<file path="src/rtl/uart_tx_ctrl.sv">
// UART transmit frame controller: accepts a byte, loads the serializer and
// frames the line as start, data, optional parity and stop bits.
module uart_tx_ctrl #(
   parameter int Data_width = 8
) (
   input  logic                  CLK,
   input  logic                  RST,
   input  logic [Data_width-1:0] P_DATA,
   input  logic                  DATA_VALID,
   input  logic                  PAR_EN,
   input  logic                  PAR_TYP,
   input  logic                  ser_data,
   input  logic                  ser_done,
   output logic                  ser_en,
   output logic [Data_width-1:0] ser_p_data,
   output logic                  TX_OUT,
   output logic                  Busy,
   output logic                  frame_err
);

   typedef enum logic [2:0] {
      IDLE   = 3'd0,
      START  = 3'd1,
      DATA   = 3'd2,
      PARITY = 3'd3,
      STOP   = 3'd4
   } state_t;

   // Count value on the last expected data bit; ser_done must show up by then.
   localparam logic [3:0] LAST_CNT = 4'(Data_width - 1);

   state_t      state_r;
   logic [3:0]  bit_cnt_r;
   logic        par_en_r;
   logic        par_bit_r;
   logic        accept_s;

   function automatic logic parity_of(input logic [Data_width-1:0] d, input logic odd);
      return (^d) ^ odd;
   endfunction

   assign accept_s = DATA_VALID && ((state_r == IDLE) || (state_r == STOP));

   // Frame sequencing, request capture and serializer handshake.
   always_ff @(posedge CLK) begin
      if (RST) begin
         state_r    <= IDLE;
         bit_cnt_r  <= 4'd0;
         par_en_r   <= 1'b0;
         par_bit_r  <= 1'b0;
         ser_en     <= 1'b0;
         ser_p_data <= '0;
         frame_err  <= 1'b0;
      end else begin
         frame_err <= 1'b0;
         ser_en    <= 1'b0;
         if (accept_s) begin
            ser_p_data <= P_DATA;
            par_en_r   <= PAR_EN;
            par_bit_r  <= parity_of(P_DATA, PAR_TYP);
            ser_en     <= 1'b1;
            state_r    <= START;
         end else begin
            case (state_r)
               IDLE: begin
                  state_r <= IDLE;
               end
               START: begin
                  bit_cnt_r <= 4'd0;
                  state_r   <= DATA;
               end
               DATA: begin
                  if (bit_cnt_r != 4'hF) begin
                     bit_cnt_r <= bit_cnt_r + 4'd1;
                  end
                  if (ser_done) begin
                     state_r <= par_en_r ? PARITY : STOP;
                  end else if (bit_cnt_r == LAST_CNT) begin
                     // Serializer overran the frame: flag it and close without parity.
                     frame_err <= 1'b1;
                     state_r   <= STOP;
                  end else begin
                     state_r <= DATA;
                  end
               end
               PARITY: begin
                  state_r <= STOP;
               end
               STOP: begin
                  state_r <= IDLE;
               end
               default: begin
                  state_r <= IDLE;
               end
            endcase
         end
      end
   end

   // Line and busy decode from the registered state.
   always_comb begin
      TX_OUT = 1'b1;
      Busy   = 1'b1;
      case (state_r)
         IDLE: begin
            TX_OUT = 1'b1;
            Busy   = 1'b0;
         end
         START:   TX_OUT = 1'b0;
         DATA:    TX_OUT = ser_data;
         PARITY:  TX_OUT = par_bit_r;
         STOP:    TX_OUT = 1'b1;
         default: begin
            TX_OUT = 1'b1;
            Busy   = 1'b0;
         end
      endcase
   end

endmodule

</file>
<file path="config.mk">
export PLATFORM = ihp-sg13g2
export DESIGN_NAME = uart_tx_ctrl
export DESIGN_NICKNAME = d
export VERILOG_FILES = /design/src/rtl/uart_tx_ctrl.sv
export SDC_FILE = /design/constraint.sdc
export NUM_CORES = 1
export LEC_CHECK = 0
export BUFFER_PORTS_ARGS = -buffer_cell sg13g2_buf_1
export CAP_MARGIN = 5
export CORE_AREA = 20 20 83 86
export CTS_BUF_LIST = sg13g2_buf_2 sg13g2_buf_4 sg13g2_buf_8
export CTS_CLUSTER_SIZE = 5
export DETAILED_ROUTE_END_ITERATION = 6
export DIE_AREA = 0 0 103 106
export GPL_ROUTABILITY_DRIVEN = 0
export HOLD_SLACK_MARGIN = 0.06
export MAX_ROUTING_LAYER = Metal4
export PLACE_DENSITY = 0.7
export SLEW_MARGIN = 15
export SYNTH_ARGS = -nofsm -noshare
export SYNTH_HDL_FRONTEND = slang
export SYNTH_SLANG_ARGS = --single-unit
</file>
<file path="constraint.sdc">
create_clock -name CLK -period 1.9 [get_ports CLK]
set_clock_uncertainty 0.05 [all_clocks]
set_input_delay 0.38 -clock CLK [delete_from_list [all_inputs] [get_ports CLK]]
set_output_delay 0.38 -clock CLK [all_outputs]
set_load 0.01 [all_outputs]
</file>
# [Word level (Yosys, flattened, before mapping)]
# Index checks and enable logic that the tools add are counted.
[word_totals] output_inout_bits=12 register_bits=19 elab_cells=39
[op_classes] reduce_logical=9 bitwise=3 n_addsub=1 muxes=11 eq_ne=7
[ops] cell="$mux W3" n=3
[ops] cell="$pmux W3 S3" n=1
[ops] cell="$pmux W4 S2" n=1
[ops] cell="$reduce_or A4 Y1" n=2
[ops] cell="$reduce_xor A8 Y1" n=1
[ops] cell="$eq A3 B2 Y1 const B" n=2
[ops] cell="$add A4 B1 Y4 const B" n=1
[ops] cell="$eq A4 B3 Y1 const B" n=1
[ops] cell="$mux W1" n=4
[ops] cell="$mux W4" n=1
[ops] cell="$ne A4 B4 Y1 const B" n=1
[ops] cell="$eq A3 B1 Y1 const B" n=1
[ops] cell="$eq A3 B3 Y1 const B" n=1
[ops] cell="$logic_not A3 Y1" n=1
[ops] cell="$pmux W1 S3" n=1
[ops] cell="$reduce_and A3 Y1" n=1
[ops] cell="$ne A2 B2 Y1 const B" n=1
[ops] cell="$not A1 Y1" n=2
[ops] cell="$reduce_bool A2 Y1" n=1
[ops] cell="$reduce_or A2 Y1" n=1
[ops] cell="$logic_and A1 B1 Y1" n=1
[ops] cell="$logic_or A1 B1 Y1" n=1
[ops] cell="$xor A1 B1 Y1" n=1

# [Logic depth before layout (Yosys ltp)]
# Gate-level depths: netlist of the first run.
[depth] ltp_word=5 depth_mapped=5

# [Worst setup path before layout of the first run]
# OpenSTA, ideal clock, no wires.
[synth_timing] path_kind="in2reg" from="in PAR_TYP" to="reg par_bit_r" t_arrival_ns=0.913 path_buffers=0 slack_ns=0.821 path_stages=5 required_time_ns=1.734 path_cell_list="xnor2_1 > xnor2_1 > xnor2_1 > nor4_1 > or3_1"
[synth_via] elab_chain_len=1
[synth_rtl] item="start: declaration" line_no="11" text="input logic PAR_TYP,"
[synth_rtl] item="$xor A1 B1 Y1" line_no="39" text="return (^d) ^ odd;"
[synth_rtl] item="end signal: assignment" line_no="60" text="par_bit_r <= parity_of(P_DATA, PAR_TYP);"
[synth_rtl] item="end: declaration" line_no="35" text="logic par_bit_r;"
# No other way between the ends.
# A chain may end at the register's enable or synchronous reset.

# [Worst setup path after layout of the first run]
[layout_timing] from="reg state_r[1]" to="out TX_OUT"
[layout_via] elab_chain_len=2 word_cells_on_any_way=4
[layout_rtl] item="start: declaration" line_no="32" text="state_t state_r;"
[layout_rtl] item="start signal: assignment" line_no="77" text="state_r <= par_en_r ? PARITY : STOP;"
[layout_rtl] item="$eq A3 B2 Y1 / $eq A3 B1 Y1 (equally long branches)" line_no="104" text="case (state_r)"
[layout_rtl] item="$pmux W1 S3 (*)" line_no="104"
[layout_rtl] item="end: declaration" line_no="16" text="output logic TX_OUT,"
# Mark *: on every way between the ends. The rest lies on a longest branch, timed or not.

==> flow_summary.ini, run 1 <==
[outcome]
outcome = finished, final reports clean

[clock_tree]
cts_resized = 0
cts_buffers = 5
clock-sinks = 19
cts_setup_buffers = 0
cts-hold-fix-buffers = 0
clkLatencyLatePin_ns = 0.19
clk_pin_slew_ns = 0.06
cts_tree = done
cts_buffer_depth = 2
htree_levels = 2
clockRootBuffer = buf_2

[grt]
grtUsageTotal = 0.0598
antenna_found_initial = 0
grt_pass1_vias = 845
grt_pass1_wl_mm = 4.85
grt.overflow.total = 0
grt_max_degree = 9

[floorplan]
initial_core_util = 0.463
io_pins = 27
rows = 16
die_area_um2 = 10900
nWellTaps = 0
die_h_um = 106
fp.dieW_um = 103
coreArea_um2 = 3770

[yosys]
synth_most_common_cell = nand2_1
ys_seq_area_frac = 0.533
ys.flop_type = dfrbpq_1
synthTopCellsByArea = dfrbpq_1 53%, nand2_1 9.6%, a21oi_1 8.8%
synth-warning-count = 1
synthCells = 108
syn_area_um2 = 1750
synth_commonest_cells = 23 x nand2_1, 19 x dfrbpq_1, 17 x a21oi_1
synth_seq_cells = 19
synth_area_leader_cell = dfrbpq_1
avgSynthCellArea_um2 = 16.2
synth_top_area_frac = 0.533
yosysUniqueCellTypes = 24

[route]
routed_via_density = 5.04
wire_per_inst_um = 18.6
vias = 796
antenna_left = 0
drc = 0
drt-total-wl_mm = 2.94
drtIter0Drc = 32
drtPass1Iterations = 4

[finish]
fin_cells = 158
stdcell_area_um2 = 2120
diodes = 0
multi_input_area_um2 = 757
nets = 174
num-fill-cells = 223
drive_above_1_share = 0.0506
finish.utilization = 0.561
seqCellArea_um2 = 931
syn_to_final_growth_pct = 21.1

[placement]
pre_cts_slack_ns = 0.699
place_inst = 152
io_buffers = 26
dpl_cell_area_um2 = 2060
dpl.hpwl_mm = 2.41

[sta]
hold_viol_final = 0
setup_viol = 0
fin_ws_ns = 0.574
grt_setup_unrepaired = no
fin_setup_tns_ns = 0
max-slew-margin-rel = 0.935
final.min_clock_period_ns = 1.33
worst_pin_slew_ns = 0.162
drv_fanout = 0
drv_slew = 0
holdWs_ns = 0.257
fmax_mhz = 754
fin_crit_sh = 0.698

[worst_hold_path]
hold_path_end = ser_p_data[1]$_SDFFE_PP0P_
hold_path_depth = 2
hold_start = ser_p_data[1]$_SDFFE_PP0P_
hold_path_class = flop to flop

[worst_setup_path]
slowest_delay_ns = 0.25
critPathCaptureType = output pin
reg2reg_to = bit_cnt_r[1]$_SDFFE_PP0P_
arrival_ns = 0.90
path_cells = nor2b_2 -> a22oi_1 -> or2_1 -> buf_1
cp_max_fo = 6
crit_buf_inv = 1
cp_top_family = simple AND/OR/NAND/NOR gates
critPathLaunchType = flop
rr_worst_depth = 5
critPathKind = flop to output pin
rrSetupSlack_ns = 0.89
cpMaxStageDelayCell = dfrbpq_1
reg2reg_from = state_r[1]$_SDFF_PP0_
critical_path_required_ns = 1.47

[power_and_ir_drop]
p_leak_nw = 108
total_power_mw = 0.791
power_density_nw_per_um2 = 374
peakVddDrop_mv = 1.94

[run]
maxCapViolCount = 0
==> worst max-delay path by stage <==
stage	startpoint	end	slack, ns	cells past startpoint
after detailed placement	P_DATA[5]	par_bit_r$_SDFFE_PP0P_	0.70	6
after global placement	P_DATA[5]	par_bit_r$_SDFFE_PP0P_	0.72	6
after CTS	state_r[1]$_SDFF_PP0_	TX_OUT	0.55	4
after floorplan	PAR_TYP	par_bit_r$_SDFFE_PP0P_	0.82	5
after global routing	state_r[1]$_SDFF_PP0_	TX_OUT	0.48	4
final	state_r[1]$_SDFF_PP0_	TX_OUT	0.57	4
==> cell type report <==
cell class                      count  share of cell area
Clock buffer                        5              0.0214
Clock inverter                      1             0.00257
Timing Repair Buffer               30               0.103
Sequential cell                    19               0.440
Inverter                            4              0.0103
Tie cell                           19              0.0652
Multi-Input combinational cell     80               0.358
==> power by group <==
part           switching (mW)  internal, mW  total (mW)
logic                  0.0473        0.0341      0.0815
registers             0.00910         0.564       0.573
clock network          0.0825        0.0539       0.136
total                   0.139         0.652       0.791
==> layout by cell type (no fill, tap or decap) <==
cell and n:
dfrbpq_1 19, and3_1 2, nand3_1 2, nand2_1 23, nand4_1 1, nor2b_2 2, nor3_1 2, nor2_2 1
buf_2 5, xnor2_1 9, nor2_1 7, tiehi 19, nor2b_1 2, xor2_1 1, nor4_1 1, a21oi_1 17
and2_1 1, buf_1 30, o21ai_1 2, inv_1 5, or3_1 2, a22oi_1 2, or2_1 1, nand2b_1 2
==> worst register-to-register path, stage by stage, from the launching register on <==
cell	delay, ns
dfrbpq_1	0.25
nor2b_2	0.18
nor2b_2	0.17
a21oi_1	0.10
a22oi_1	0.10
nor2_1	0.04
==> state kept, by name, indices dropped and copies added, names as in the netlist <==
signal / cells
state_r: 3
ser_en: 1
ser_p_data: 8
frame_err: 1
bit_cnt_r: 4
par_bit_r: 1
par_en_r: 1
==> logic make-up after synthesis <==
family / synth area share
AO/OA/AOI/OAI: 0.111
XOR/XNOR: 0.0831
buffers and inverters: 0.0301
flip-flops: 0.533
other: 0.00415
AND/OR/NAND/NOR: 0.239
==> layer usage <==
metal	share of wire	vias to the layer above	global-route usage	wire (um)
Metal1	-	451	-	-
Metal2	0.53	335	0.113	1550
Metal3	0.45	10	0.0648	1320
Metal4	0.022	0	0	65
Metal5	0	-	-	0
No activity file was read; power rests on OpenSTA's default activity.
==> run 2: changes to the inputs <==
- clock period: 1.9 -> 1.3 ns (I/O delays scaled with it)
==> run 2 against run 1 <==
  * Clock-buffer cell count unchanged
  * Largest cell class unchanged
  * Critical endpoint unchanged
  * First-iteration DRC count down 9.4%
  * Critical path depth unchanged
  * Clock power up 47%
==> flow_summary.ini, run 2 (synthesis gave the netlist of run 1 again) <==
[sta]
drv_slew = 0
hold_viol_final = 0
max-slew-margin-rel = 0.923
setup_viol = 0
fin_crit_sh = 0.934
fin_setup_tns_ns = 0
drv_fanout = 0
worst_pin_slew_ns = 0.193
final.min_clock_period_ns = 1.21
fmax_mhz = 823
grt_setup_unrepaired = no
holdWs_ns = 0.190

[route]
drt-total-wl_mm = 3.03
antenna_left = 0
vias = 808
drtPass1Iterations = 4
drtIter0Drc = 29
drc = 0
wire_per_inst_um = 19.1
routed_via_density = 5.11

[finish]
num-fill-cells = 215
final_common_cell = buf_1
largest_reg_flops = 8
nets = 174
final_cell_mix = 30 x buf_1, 23 x nand2_1, 19 x dfrbpq_1, 19 x tiehi, 17 x a21oi_1
syn_to_final_growth_pct = 21.1
top_register = ser_p_data
largestRegisters = ser_p_data x8, bit_cnt_r x4, state_r x3
drive_above_1_share = 0.0506
diodes = 0

[power_and_ir_drop]
p_sw_frac = 0.177
power_density_nw_per_um2 = 548
peakVddDrop_mv = 4.61
p_comb_frac = 0.104
p_leak_nw = 111
switchingPower_mw = 0.206
p_int_mw = 0.953
seqPwrFrac = 0.723
p_clk_frac = 0.173

[worst_hold_path]
hold_path_class = primary input to flop

[floorplan]
die_h_um = 106
rows = 16
fp.dieW_um = 103
coreArea_um2 = 3770
die_area_um2 = 10900
nWellTaps = 0
io_pins = 27
initial_core_util = 0.463

[clock_tree]
cts_buffer_depth = 2
cts_tree = done
cts_setup_buffers = 0
clockRootBuffer = buf_2
cts_buffers = 5
cts_resized = 0
clkLatencyLatePin_ns = 0.19
htree_levels = 2
clock-sinks = 19
cts-hold-fix-buffers = 0
clk_pin_slew_ns = 0.06

[grt]
antenna_found_initial = 0
grt.overflow.total = 0
grt_pass1_vias = 788
grt_pass1_wl_mm = 4.97
grtUsageTotal = 0.0609
grt_max_degree = 9

[worst_setup_path]
critPathKind = flop to output pin
critical_path_required_ns = 0.99
cp_max_fo = 6
slowest_delay_ns = 0.25
cpMaxStageDelayCell = dfrbpq_1
critPathLaunchType = flop
critPathCaptureType = output pin
path_cells = nor2b_2 -> a22oi_1 -> or2_1 -> buf_1
cp_top_family = simple AND/OR/NAND/NOR gates
rrSetupSlack_ns = 0.27
crit_buf_inv = 1
arrival_ns = 0.90

[outcome]
outcome = finished, final reports clean

[run]
maxCapViolCount = 0

[placement]
io_buffers = 26
dpl.hpwl_mm = 2.49
run 2: worst paths after layout:
| check | start | endpoint | depth (start not counted) |
|---|---|---|---|
| worst max-delay path | state_r[1]$_SDFF_PP0_ | TX_OUT | 4 |
| worst max register to register | state_r[1]$_SDFF_PP0_ | par_bit_r$_SDFFE_PP0P_ | 5 |
| worst min-delay path | PAR_EN | par_en_r$_SDFFE_PP0P_ | 3 |
| worst min register to register | ser_p_data[4]$_SDFFE_PP0P_ | ser_p_data[4]$_SDFFE_PP0P_ | 2 |
run 2: final cells by class:
| class | instances | area (um^2) | share of cell area |
|---|---|---|---|
| Clock buffer | 5 | 45.4 | 0.0214 |
| Multi-Input combinational cell | 80 | 757 | 0.358 |
| Clock inverter | 1 | 5.44 | 0.00257 |
| Tie cell | 19 | 138 | 0.0652 |
| Sequential cell | 19 | 931 | 0.440 |
| Inverter | 4 | 21.8 | 0.0103 |
| Timing Repair Buffer | 30 | 218 | 0.103 |
run 2: per-layer routing:
| metal | part of all wire | wire, um | global-route usage |
|---|---|---|---|
| Metal2 | 0.56 | 1680 | 0.113 |
| Metal3 | 0.44 | 1320 | 0.0671 |
| Metal4 | 0.0086 | 26 | 0 |
| Metal5 | 0 | 0 | - |
run 2: per-stage QoR:
step / util / cells / total power [mW] / setup WS [ns] / area, um^2
finish: 0.561 / 158 / 1.16 / 0.0856 / 2120
detailed placement: 0.547 / 152 / 0.972 / 0.229 / 2060
CTS: 0.561 / 158 / 1.17 / 0.0702 / 2120
global route: 0.561 / 158 / 1.21 / 0.0110 / 2120
floorplan: - / 126 / 0.928 / 0.341 / 1880
global placement: 0.547 / 152 / 0.969 / 0.243 / 2060
run 2: power groups by stage:
stage	logic (mW)	registers [mW]	clock network [mW]
final	0.121	0.838	0.200
after floorplan	0.0764	0.852	0
after global routing	0.138	0.839	0.232
after CTS	0.121	0.838	0.209
after global placement	0.118	0.850	0
after detailed placement	0.121	0.851	0
run 2: tightest hold or removal path, cell delays in order:
cell and delay, ns:
buf_1 0.05, nand2_1 0.03, a21oi_1 0.05
==> run 3: changes to the inputs <==
- clock period: 1.3 -> 1.4 ns (I/O delays scaled with it)
==> run 3 against run 2 <==
  * Clock power decreased by 5%
  * Critical path depth did not move
  * Sequential share of layout area barely moved
  * Via count fell by 2.6%
  * Clock-buffer cell count stayed put
  * Largest cell class unchanged
  * Worst hold slack better by 0.012 ns
  * Wire length fell by 1.3%
  * Cell area hardly changed
  * Total power decreased by 6.9%
  * Die area is the same
  * Critical endpoint unchanged
  * Sequential power shrank 7.2%
==> flow_summary.ini, run 3 (synthesis gave the netlist of run 1 again) <==
[finish]
num-fill-cells = 238
drive_above_1_share = 0.0570
nets = 174
top_register = ser_p_data
stdcell_area_um2 = 2120
final_common_cell = buf_1
diodes = 0
largestRegisters = ser_p_data x8, bit_cnt_r x4, state_r x3
final_cell_mix = 29 x buf_1, 23 x nand2_1, 19 x dfrbpq_1, 19 x tiehi, 17 x a21oi_1
largest_reg_flops = 8
syn_to_final_growth_pct = 21.2

[floorplan]
initial_core_util = 0.463
io_pins = 27
die_area_um2 = 10900
fp.dieW_um = 103
coreArea_um2 = 3770
rows = 16
die_h_um = 106
nWellTaps = 0

[clock_tree]
cts-hold-fix-buffers = 0
htree_levels = 2
clk_pin_slew_ns = 0.06
cts_setup_buffers = 0
clkLatencyLatePin_ns = 0.19
cts_tree = done
cts_resized = 0
cts_buffers = 5
clockRootBuffer = buf_2
clock-sinks = 19
cts_buffer_depth = 2

[route]
routed_via_density = 4.98
drtIter0Drc = 20
drc = 0
wl_metal2_mm = 1.65
vias = 787
drtPass1Iterations = 4
wire_per_inst_um = 18.9
antenna_left = 0
wl_metal3_mm = 1.34
drt-total-wl_mm = 2.99
metal4_length_um = 0

[grt]
grt_max_degree = 9
grt.overflow.total = 0
grt_pass1_wl_mm = 5.00
grt_pass1_vias = 845
grtUsageTotal = 0.0606
antenna_found_initial = 0

[power_and_ir_drop]
p_leak_nw = 106
peakVddDrop_mv = 3.93
total_power_mw = 1.08
power_density_nw_per_um2 = 510

[worst_setup_path]
critPathKind = flop to output pin
critPathLaunchType = flop
critical_path_required_ns = 1.07
cp_max_fo = 6
arrival_ns = 0.91
critPathCaptureType = output pin

[sta]
final.min_clock_period_ns = 1.24
hold_viol_final = 0
fmax_mhz = 807
setup_viol = 0
worst_pin_slew_ns = 0.170
grt_setup_unrepaired = no
max-slew-margin-rel = 0.932
fin_crit_sh = 0.885
drv_slew = 0
drv_fanout = 0
fin_setup_tns_ns = 0

[placement]
dpl.hpwl_mm = 2.42
dpl_cell_area_um2 = 2070
io_buffers = 26

[worst_hold_path]
hold_path_class = primary input to flop

[outcome]
outcome = finished, final reports clean

[run]
maxCapViolCount = 0
## run 3: cell types whose count changed in the layout (fill, tap and decap cells not counted)
cell	delta
buf_2	+1
buf_1	-1
## run 3: layout make-up
type	instances	area, um^2	area share
Sequential cell	19	931	0.440
Timing Repair Buffer	30	220	0.104
Multi-Input combinational cell	80	757	0.357
Tie cell	19	138	0.0651
Clock inverter	1	5.44	0.00257
Clock buffer	5	45.4	0.0214
Inverter	4	21.8	0.0103
## run 3: worst paths after layout
kind	from	endpoint	slack, ns	depth (start not counted)
setup / recovery	state_r[1]$_SDFF_PP0_	TX_OUT	0.16	4
hold / removal	PAR_EN	par_en_r$_SDFFE_PP0P_	0.20	3
setup reg to reg	state_r[1]$_SDFF_PP0_	par_bit_r$_SDFFE_PP0P_	0.39	5
hold reg to reg	ser_p_data[5]$_SDFFE_PP0P_	ser_p_data[5]$_SDFFE_PP0P_	0.25	2
## run 3: critical path, cell delays in order (launching register included)
cell and delay [ns]:
dfrbpq_1 0.25, nor2b_2 0.18, a22oi_1 0.09, or2_1 0.11, buf_1 0.09
## run 3: routing by layer
layer,share of wire,global-route usage,vias up
Metal2,0.55,0.114,338
Metal1,-,-,449
Metal4,0,0,0
Metal3,0.45,0.0662,0
Metal5,0,-,-
## run 3: report_power, final
part           internal, mW  total [mW]  switching, mW
combinational        0.0466       0.110         0.0639
sequential            0.765       0.778         0.0126
clock                0.0732       0.191          0.118
## run 3: metrics by stage
stage | setup WS, ns | cells | utilization | hold slack [ns]
final | 0.161 | 158 | 0.561 | 0.202
after global routing | 0.0746 | 158 | 0.561 | 0.187
after CTS | 0.151 | 158 | 0.561 | 0.194
after detailed placement | 0.290 | 152 | 0.548 | 0.239
after global placement | 0.320 | 152 | 0.548 | 0.234
after floorplan | 0.421 | 126 | - | 0.235
